==> src/rtl/dec38_pkg.sv <==
// Shared state encoding and seven-segment digit patterns for the decoder/display blocks.
package dec38_pkg;

  typedef enum logic [1:0] {
    ST_IDLE   = 2'd0,
    ST_DIRECT = 2'd1,
    ST_SCAN   = 2'd2
  } state_e;

  // Active-high {a,b,c,d,e,f,g,dp}; dp is never lit.
  localparam logic [7:0] SEG_0 = 8'hFC;
  localparam logic [7:0] SEG_1 = 8'h60;
  localparam logic [7:0] SEG_2 = 8'hDA;
  localparam logic [7:0] SEG_3 = 8'hF2;
  localparam logic [7:0] SEG_4 = 8'h66;
  localparam logic [7:0] SEG_5 = 8'hB6;
  localparam logic [7:0] SEG_6 = 8'hBE;
  localparam logic [7:0] SEG_7 = 8'hE0;

  localparam logic [7:0] SEG_BLANK = 8'hFF;

endpackage

==> src/rtl/seg7_lut.sv <==
// Combinational 3-bit digit to active-low seven-segment pattern (dp off).
// Zero latency, no flow control.
module seg7_lut
  import dec38_pkg::*;
(
  input  logic [2:0] digit_i,
  output logic [7:0] seg_n_o
);

  logic [7:0] seg_hi;

  always_comb begin
    seg_hi = SEG_0;
    case (digit_i)
      3'd0: seg_hi = SEG_0;
      3'd1: seg_hi = SEG_1;
      3'd2: seg_hi = SEG_2;
      3'd3: seg_hi = SEG_3;
      3'd4: seg_hi = SEG_4;
      3'd5: seg_hi = SEG_5;
      3'd6: seg_hi = SEG_6;
      default: seg_hi = SEG_7;
    endcase
  end

  assign seg_n_o = ~seg_hi;

endmodule

==> src/rtl/dec38_scan.sv <==
// Registered 3-to-8 decoder with direct-load and prescaled scan modes; one-cycle
// latency from inputs to all outputs, no backpressure (free-running display driver).
module dec38_scan
  import dec38_pkg::*;
#(
  parameter int                 DIV_W   = 24,
  parameter logic [DIV_W-1:0]   DIV_MAX = DIV_W'(4_999_999)
) (
  input  logic       i_clk,
  input  logic       i_rst,
  input  logic       i_en,
  input  logic       i_mode,
  input  logic [2:0] i_code,
  input  logic       i_load,
  input  logic       i_dir,
  output logic [2:0] o_code,
  output logic [7:0] o_onehot,
  output logic [7:0] o_seg,
  output logic       o_valid,
  output logic       o_wrap
);

  state_e           state_q, state_d;
  logic [DIV_W-1:0] presc_q, presc_d;
  logic [2:0]       code_q, code_d;
  logic [7:0]       onehot_q;
  logic [7:0]       seg_q;
  logic             valid_q;
  logic             wrap_q, wrap_d;
  logic             stay_scan;
  logic             step;
  logic [7:0]       seg_d;

  seg7_lut u_seg7_lut (
    .digit_i (code_d),
    .seg_n_o (seg_d)
  );

  always_comb begin
    state_d   = ST_IDLE;
    if (i_en) state_d = i_mode ? ST_SCAN : ST_DIRECT;

    // Steps only happen while remaining in SCAN; a state change always wins.
    stay_scan = (state_q == ST_SCAN) && (state_d == ST_SCAN);
    step      = stay_scan && (presc_q == DIV_MAX);

    presc_d = '0;
    if (stay_scan && !step) presc_d = presc_q + DIV_W'(1);

    code_d = code_q;
    if (state_d == ST_DIRECT && i_load) begin
      code_d = i_code;
    end else if (step) begin
      code_d = i_dir ? (code_q - 3'd1) : (code_q + 3'd1);
    end

    wrap_d = step && (i_dir ? (code_q == 3'd0) : (code_q == 3'd7));
  end

  always_ff @(posedge i_clk) begin
    if (i_rst) begin
      state_q  <= ST_IDLE;
      presc_q  <= '0;
      code_q   <= 3'd0;
      onehot_q <= 8'h00;
      seg_q    <= SEG_BLANK;
      valid_q  <= 1'b0;
      wrap_q   <= 1'b0;
    end else begin
      state_q <= state_d;
      presc_q <= presc_d;
      code_q  <= code_d;
      wrap_q  <= wrap_d;
      if (state_d == ST_IDLE) begin
        onehot_q <= 8'h00;
        seg_q    <= SEG_BLANK;
        valid_q  <= 1'b0;
      end else begin
        onehot_q <= 8'd1 << code_d;
        seg_q    <= seg_d;
        valid_q  <= 1'b1;
      end
    end
  end

  assign o_code   = code_q;
  assign o_onehot = onehot_q;
  assign o_seg    = seg_q;
  assign o_valid  = valid_q;
  assign o_wrap   = wrap_q;

endmodule

==> config.mk <==
export PLATFORM = asap7
export DESIGN_NAME = dec38_scan
export DESIGN_NICKNAME = d
export VERILOG_FILES = /design/src/rtl/dec38_pkg.sv /design/src/rtl/seg7_lut.sv /design/src/rtl/dec38_scan.sv
export SDC_FILE = /design/constraint.sdc
export NUM_CORES = 1
export LEC_CHECK = 0
export BUFFER_PORTS_ARGS = -buffer_cell BUFx2_ASAP7_75t_R
export CORE_ASPECT_RATIO = 2
export CORE_MARGIN = 1
export CORE_UTILIZATION = 45
export CORNER = BC
export CTS_CLUSTER_DIAMETER = 5
export DETAILED_ROUTE_END_ITERATION = 8
export MAX_ROUTING_LAYER = M5
export PLACE_DENSITY = 0.66
export SLEW_MARGIN = 10
export SYNTH_ARGS = -nofsm -noshare
export SYNTH_HDL_FRONTEND = slang
export SYNTH_SLANG_ARGS = --single-unit
==> constraint.sdc <==
# times in ps, capacitances in fF
create_clock -name i_clk -period 327 [get_ports i_clk]
set_input_delay 49.05 -clock i_clk [delete_from_list [all_inputs] [get_ports i_clk]]
set_output_delay 49.05 -clock i_clk [all_outputs]
set_load 1 [all_outputs]
==> metrics, run 1 <==
status=complete, no violations; Hold Crit Endpoint=state_q[1]$_SDFF_PP0_; Initial Util=46.0%; post-route setup slack=54.4 ps; DRC violations left=0; port bufs=28; I/O pins=30; crit start category=flip-flop; Power, Total=between 0.0003 and 0.0004 W; crit path cell chain=OR5x2 > OR5x1 > OR5x1 > OA211x2 > OA211x2 > OR2x2; CP top delay family=simple AND/OR/NAND/NOR gates; buffer and inverter count on the worst path=0; P&R area growth vs syn=14.7%; top-count cell post-synth=DFFHQNx1; Slew @ Worst Pin=50.3 ps; post-layout minimum cycle time=~270 ps; Hold WS=19.9 ps; worst-case clock buffer depth=2; Synthesis Warnings=1; share of cells above drive strength 1=30.8%; largest net degree at the start of global routing=25; final worst path period share=83.4%; Clk Latency, worst-skew pair=44 ps; share of flip-flops with an asynchronous set or reset=0%; CTS clock-pin slew for the worst setup and hold paths=20 ps; max_slew headroom=between 80% and 90%; vias in the first global route=1957; Hold Crit Class=in -> reg; Die W=7.91 µm; DR vias/cell=5.57; WHS Path Cells=2; Setup Skew=2.85 ps; Setup violations, final=0; Seq cells post-synth=46; gr usage total=8.43%; register area=13.4 µm²; Seq/Total Area, Yosys=42.6%; cell area after layout=36.1 µm²; fmax=3670 MHz; syn nets=247; reg-to-reg setup timing slack=54 ps; FP Rows=43; cells resized by post-CTS repair=0; first-pass GRT wire length=885 µm; 1st-iter DRT viols=58; per-cell routed wire length=1.49 µm; Leak Pwr=20.7 nW; cells after synthesis=238; post-DP HPWL=428 µm; setup bufs post-CTS=0; top-area cell type share of the netlist area=42.6%; TNS Setup=0 ps; critical path class=reg -> reg; # diodes=0; pre-CTS WS=54.2 ps; area of the multi-input gates=15.8 µm²; core area=~68 µm²; Routability Congestion=~0.5; Die Y=13.8 µm; Critical Path Fanout Max=13; largest area contributor in the netlist=DFFHQNx1; top cells by count, synth=DFFHQNx1 (46), INVx1 (32), AND3x1 (30), NAND2x1 (25), AND2x2 (15); Top FF cell, synth=DFFHQNx1; placed cell areas=35.3 µm²; Critical Path RT=369 ps; CTS tree=built; syn avg cell area=0.132 µm²; Congestion Overflow GR=0; worst reg2reg path startpoint=presc_q[0]$_SDFF_PP0_; die area=109 µm²; Routed Antenna Nets=0; # fillers=382; WL final=525 µm; highest-delay cell along the critical path=DFFHQNx1; root buf cell=BUFx4; first-pass iteration count of the detailed router=2; cts hold-fix bufs=0; RSZ-0062 raised after global routing=no; Worst Hold Launch=i_mode; top post-synthesis cells by area=DFFHQNx1 (43%), AND3x1 (8.3%), NAND2x1 (7.0%); via count=about 2.0k; Netlist Area Pre-Place=~31 µm²; Arr. time, crit path=315 ps; Nets=about 270; Num CTS Buffers=5; Final Hold Fails=0; VDD IR-drop max=0.00818 V; max incr delay on CP=51 ps; PwrDens=about 10000 nW/µm²; Clock Sinks=46; Setup crit end kind=flip-flop; number of max-cap violations=0; R2R Path End=o_seg[5]$_SDFF_PP1_; count of unique library cells instantiated by Yosys=34; Final Max Slew Viols=0; R2R depth=6; CTS H-Tree Depth=2
worst reg2reg max path, stage delays in order (launching register included):
cell,delay [ps]
DFFHQNx1,51
OR5x2,48
OR5x1,45
OR5x1,34
OA211x2,41
OA211x2,37
OR2x2,16
metrics by stage:
step,cells,utilization [%]
2_1_floorplan,238,-
3_3_place_gp,344,51.7
6_report,352,52.8
5_1_grt,352,52.8
3_5_place_dp,344,51.7
4_1_cts,352,52.8
power breakdown:
group	total [W]	internal, W	leakage (nW)	switching (W)
Combinational	0.0000398	0.0000197	12.8	0.0000201
Sequential	0.000218	0.000215	7.36	0.00000238
Clock	0.000117	0.0000427	0.560	0.0000743
Total	0.000374	0.000278	20.7	0.0000968
sequential cells by signal, summed over array words and instances, names as in the netlist:
register  count
presc_q      24
o_seg         7
o_valid       1
o_wrap        1
state_q       2
o_code        3
o_onehot      8
cells by family after synthesis:
logic type / synth area share (%)
flops: 42.6
xor+xnor: 3.61
compound gates: 11.3
buf+inv: 6.90
simple gates: 35.4
other cells: 0.139
layer usage:
layer / track usage (%) / vias to the layer above / routed length [µm]
M1: - / 855 / -
M2: 10.1 / 1027 / 152
M3: 16.0 / 57 / 326
M4: 2.25 / 20 / 31
M5: 2.28 / 0 / 14
M6: - / 0 / 0
M7: - / - / 0
placed cells by master, fill, tap and decap left out, drive strengths merged, types with 2 or more instances in the layout:
cell type and count:
NAND2 25, AND4 7, OA211 3, OAI21 5, AO31 2, AND2 15, AO211 2, OR2 10
OA31 3, OR3 10, DFFHQN 46, XNOR2 4, AO21 5, NOR2 5, AND3 30, OR5 10
BUF 34, INV 35, OR4 5, XOR2 3
layout make-up:
cell class              count  share of cell area [%]
multi-input cells         150                    43.9
flip-flops and latches     46                    37.2
well taps                  86                    6.95
repair buffers             29                    5.90
inverters                  32                    3.88
clock buffers               5                    1.41
clock inverters             3                   0.687
tie cells                   1                   0.121
worst max-delay path by stage:
stage / slack [ps] / end / cells after the start / from
floorplan: 64 / presc_q[23]$_SDFF_PP0_ / 6 / presc_q[0]$_SDFF_PP0_
global placement: 57 / o_seg[5]$_SDFF_PP1_ / 6 / presc_q[0]$_SDFF_PP0_
detailed placement: 54 / presc_q[23]$_SDFF_PP0_ / 6 / presc_q[0]$_SDFF_PP0_
CTS: 55 / o_seg[5]$_SDFF_PP1_ / 6 / presc_q[0]$_SDFF_PP0_
global route: 50 / o_seg[5]$_SDFF_PP1_ / 6 / presc_q[0]$_SDFF_PP0_
finish: 54 / o_seg[5]$_SDFF_PP1_ / 6 / presc_q[0]$_SDFF_PP0_
Note: power is estimated with default switching activity, not from simulation.
==> run 2: changes to the inputs <==
==> constraint.sdc (replaced) <==
# times in ps, capacitances in fF
create_clock -name i_clk -period 270 [get_ports i_clk]
set_input_delay 40.5 -clock i_clk [delete_from_list [all_inputs] [get_ports i_clk]]
set_output_delay 40.5 -clock i_clk [all_outputs]
set_load 1 [all_outputs]
==> run 2 against run 1 <==
  * Routed wire length up 2.9%
  * Critical path depth unchanged
  * Register-to-register slack worse by 47 ps
  * Power up 22%
  * Sequential share of layout area down 1.6 points
  * Fmax up 3.7%
==> metrics, run 2 (synthesis gave the netlist of run 1 again) <==
CTS H-Tree Depth=2; share of cells above drive strength 1=35.4%; M3 Use GR=16.8%; Top reg by flops=presc_q; root buf cell=BUFx4; CTS tree=built; crit path cell chain=OR5x2 > OR5x1 > OR5x1 > OA211x2 > OA211x2 > OR2x2; Hold Crit Endpoint=state_q[1]$_SDFF_PP0_; VDD IR-drop max=0.0124 V; Clock Sinks=46; CTS clock-pin slew for the worst setup and hold paths=around 20 ps; TNS Setup=0 ps; highest-delay cell along the critical path=OR5x2; reg-to-reg setup timing slack=7 ps; CP top delay family=simple AND/OR/NAND/NOR gates; Hold Crit Class=in -> reg; FP Rows=43; I/O pins=30; Arr. time, crit path=between 300 and 400 ps; placed cell areas=37.0 µm²; Slew @ Worst Pin=51.9 ps; grt M4 use=2.25%; Num CTS Buffers=5; Critical Path RT=314 ps; number of max-cap violations=0; Setup crit end kind=flip-flop; gr usage total=8.38%; first-pass iteration count of the detailed router=2; largest net degree at the start of global routing=17; cells resized by post-CTS repair=0; DRC violations left=0; WL final=540 µm; max incr delay on CP=49 ps; Congestion Overflow GR=0; critical path class=reg -> reg; fmax=3810 MHz; core area=68.3 µm²; first-pass GRT wire length=867 µm; Clk Latency, worst-skew pair=44 ps; port bufs=28; Critical Path Fanout Max=13; status=complete, no violations; Setup violations, final=0; Hold WS=11.4 ps; buffer and inverter count on the worst path=0; WHS Path Cells=2; Nets=roughly 290; Initial Util=about 46%; CP Depth=6; crit start category=flip-flop; vias in the first global route=2038; M2 Usage GRT=8.84%; # diodes=0; Routability Congestion=between 0.5 and 0.6; worst-case clock buffer depth=2; max_slew headroom=a little over four fifths; post-DP HPWL=443 µm; commonest non-fill, non-tap cell in the layout=DFFHQNx1; RSZ-0062 raised after global routing=no; DR vias/cell=around 5.5; cts hold-fix bufs=0; max reg flops=24; GRT Max-Usage Layer=M3; die area=109 µm²; Setup Skew=2.97 ps; Routed Antenna Nets=0; R2R depth=6; setup bufs post-CTS=0; Final Max Slew Viols=0; P&R area growth vs syn=20.0%; Worst Hold Launch=i_mode; cell area after layout=37.7 µm²; Die W=7.91 µm; post-layout minimum cycle time=263 ps; worst reg2reg path startpoint=presc_q[4]$_SDFF_PP0_; final worst path period share=97.3%; via count=2044; R2R Path End=o_seg[5]$_SDFF_PP1_; Die Y=13.8 µm; Final Hold Fails=0; 1st-iter DRT viols=33; per-cell routed wire length=1.46 µm; PwrDens=12100 nW/µm²; Leak Pwr=23.4 nW; most frequent cells in the layout=DFFHQNx1 (46), INVx1 (32), AND3x1 (30)
run 2: per-stage QoR:
stage               util, %  worst slack, ps  total power [W]  instances
finish                 55.2             7.21         0.000456        371
global route           55.2             1.99         0.000467        371
CTS                    55.2             7.32         0.000458        371
detailed placement     54.1             5.38         0.000324        363
global placement       54.1             6.87         0.000323        363
floorplan                 -             6.67         0.000312        238
run 2: worst max-delay path by stage:
stage | start | slack, ps | to
floorplan | presc_q[0]$_SDFF_PP0_ | 7 | presc_q[23]$_SDFF_PP0_
global placement | presc_q[4]$_SDFF_PP0_ | 7 | o_seg[5]$_SDFF_PP1_
detailed placement | presc_q[4]$_SDFF_PP0_ | 5 | o_seg[5]$_SDFF_PP1_
CTS | presc_q[4]$_SDFF_PP0_ | 7 | o_seg[5]$_SDFF_PP1_
global route | presc_q[4]$_SDFF_PP0_ | 2 | o_seg[5]$_SDFF_PP1_
finish | presc_q[4]$_SDFF_PP0_ | 7 | o_seg[5]$_SDFF_PP1_
run 2: cell type report:
cell class	instances	area, µm²
fill	381	30.6
clock buffer	5	0.510
multi-input combinational	150	15.8
sequential	46	13.4
clock inverter	3	0.248
tie	1	0.0437
timing repair buffer	48	3.79
inverter	32	1.40
tap	86	2.51
run 2: layer usage:
metal  routed length [µm]  share of wire (%)
M7                      0                  0
M5                     15                2.8
M4                     30                5.6
M6                      0                  0
M3                    340                 63
M2                    153                 28
run 2: worst register-to-register path, delay by kind of cell, from the launching register on:
kind / cells / stage delay [ps]
simple gates: 4 / 144
compound gates: 2 / 78
flops: 1 / 41
run 2: report_power, final:
part | total, W | switching [W] | internal [W]
clock network | 0.000143 | 0.0000910 | 0.0000518
logic | 0.0000501 | 0.0000250 | 0.0000250
registers | 0.000263 | 0.00000233 | 0.000261
total | 0.000456 | 0.000118 | 0.000337
==> run 3: changes to the inputs <==
--- a/config.mk
+++ b/config.mk
@@ -12,6 +12,7 @@
 export CORNER = BC
 export CTS_CLUSTER_DIAMETER = 5
 export DETAILED_ROUTE_END_ITERATION = 8
+export GPL_TIMING_DRIVEN = 0
 export MAX_ROUTING_LAYER = M5
 export PLACE_DENSITY = 0.66
 export SLEW_MARGIN = 10
==> run 3 against run 2 <==
  * Die area stayed put
  * Cell area is 1.4% lower
  * Clock skew is 0.32 ps lower
  * First-iteration DRC count is 21% lower
  * Register-to-register slack worse by 2 ps
  * Sequential power hardly changed
  * Sequential share of layout area is 0.53 points higher
  * Worst setup slack worse by 2.1 ps
  * Utilization is 0.75 points lower
  * Final cell count is 1.6% lower
  * Combinational power is 0.8% higher
  * Sequential cell count stayed put
  * Critical path type unchanged
  * Highest routed layer unchanged
==> metrics, run 3 (synthesis gave the netlist of run 1 again) <==
Critical Path Fanout Max=10; max reg flops=24; PwrDens=12200 nW/µm²; post-layout minimum cycle time=approximately 260 ps; via count=2046; Initial Util=46.0%; port bufs=27; pre-CTS WS=-5.36 ps; per-cell routed wire length=1.44 µm; Leak Pwr=22.4 nW; vias in the first global route=2075; I/O pins=30; die area=109 µm²; 1st-iter DRT viols=26; DR vias/cell=5.61; Inst Count DP=351; CTS H-Tree Depth=2; switching portion of total power=25.7%; Setup Skew=2.65 ps; Top reg by flops=presc_q; Final Non-Filler Cells=365; root buf cell=BUFx4; TNS Setup=0 ps; Die W=around 7.9 µm; worst-case clock buffer depth=2; Setup violations, final=0; status=complete, no violations; max_slew headroom=83.6%; post-route setup slack=5.09 ps; fmax=3770 MHz; cell area after layout=around 37 µm²; Nets=287; # diodes=0; Routability Congestion=about 0.56; Arr. time, crit path=301 ps; final worst path period share=98.1%; most frequent cells in the layout=DFFHQNx1 (45), BUFx2 (34), INVx1 (32); post-DP HPWL=418 µm; Congestion Overflow GR=0; CTS tree=built; share of cells above drive strength 1=roughly a third; reg-to-reg setup timing slack=a little over 5 ps; number of max-cap violations=0; # fillers=between 300 and 400; Final Max Slew Viols=0; FP Rows=43; commonest non-fill, non-tap cell in the layout=DFFHQNx1; CTS clock-pin slew for the worst setup and hold paths=20 ps; Clock Sinks=46; Num CTS Buffers=5; first-pass GRT wire length=approximately 900 µm; Routed Antenna Nets=0; DRC violations left=0; RSZ-0062 raised after global routing=no; crit start category=flip-flop; Clock power frac=31.1%; internal power=0.000338 W; Final Hold Fails=0; core area=between 60 and 70 µm²; sw power=0.000117 W; P&R area growth vs syn=18.3%; first-pass iteration count of the detailed router=2; Clk Latency, worst-skew pair=44 ps; Critical Path RT=approximately 300 ps; gr usage total=under 10%; Slew @ Worst Pin=52.4 ps; VDD IR-drop max=0.00859 V; Setup crit end kind=flip-flop; Gate power share=11.1%; largest net degree at the start of global routing=16; Hold Crit Class=in -> reg; Final Util=54.5%; placed cell areas=35.9 µm²; critical path class=reg -> reg; Die Y=about 14 µm; Sequential Power Share=57.8%; WL final=525 µm
[run 3: changes by cell type in the layout (fill, tap and decap cells not counted), sizes merged]
cell	delta
BUF	-6
[run 3: power groups by stage]
stage | registers (W) | logic, W | clock network [W]
floorplan | 0.000273 | 0.0000390 | 0
global placement | 0.000273 | 0.0000504 | 0
detailed placement | 0.000273 | 0.0000509 | 0
CTS | 0.000263 | 0.0000511 | 0.000144
global route | 0.000263 | 0.0000532 | 0.000151
finish | 0.000263 | 0.0000505 | 0.000142
[run 3: cell type report]
cell class | instances | area, µm² | area share [%]
plain buffers | 9 | 0.773 | 2.08
clock buffers | 5 | 0.510 | 1.37
clock inverters | 3 | 0.248 | 0.666
inverters | 32 | 1.40 | 3.76
multi-input cells | 150 | 15.8 | 42.5
flip-flops and latches | 46 | 13.4 | 36.1
well taps | 86 | 2.51 | 6.73
tie cells | 1 | 0.0437 | 0.117
repair buffers | 33 | 2.49 | 6.70
[run 3: worst max-delay path, stage by stage, from the launching register on]
cell and delay [ps]:
DFFHQNx1 43, OR5x2 46, OR5x1 47, OR5x1 35
OA211x2 31, BUFx4f 20, INVx1 13, AND3x1 19
[run 3: what timing repair did]
action                                 in CTS  in global routing
endpoints found under the hold margin       0                  0
hold buffers                                0                  0
setup endpoints to repair                   6                  6
pin swaps                                   0                  2
setup buffers                               2                  4
resized for setup                           0                  1
[run 3: path summary, 6_finish.rpt]
| kind | startpoint | cells after the start | end |
|---|---|---|---|
| setup / recovery | presc_q[2]$_SDFF_PP0_ | 7 | o_onehot[4]$_SDFF_PP0_ |
| setup reg to reg | presc_q[2]$_SDFF_PP0_ | 7 | o_onehot[4]$_SDFF_PP0_ |
| hold / removal | i_mode | 2 | state_q[1]$_SDFF_PP0_ |
| hold reg to reg | presc_q[4]$_SDFF_PP0_ | 2 | presc_q[4]$_SDFF_PP0_ |
[run 3: metrics by stage]
stage | hold WS (ps) | power, W
detailed placement | 45.1 | 0.000324
floorplan | 40.5 | 0.000312
finish | 11.0 | 0.000455
CTS | 10.4 | 0.000458
global placement | 45.3 | 0.000324
global route | 10.2 | 0.000468
[run 3: metal layers]
layer  wire [µm]  part of all wire, %  GRT usage, %
M7             0                    0             -
M6             0                    0             -
M5            15                  2.9          2.35
M4            34                  6.5          2.21
M3           307                   58          15.1
M2           166                   32          10.4
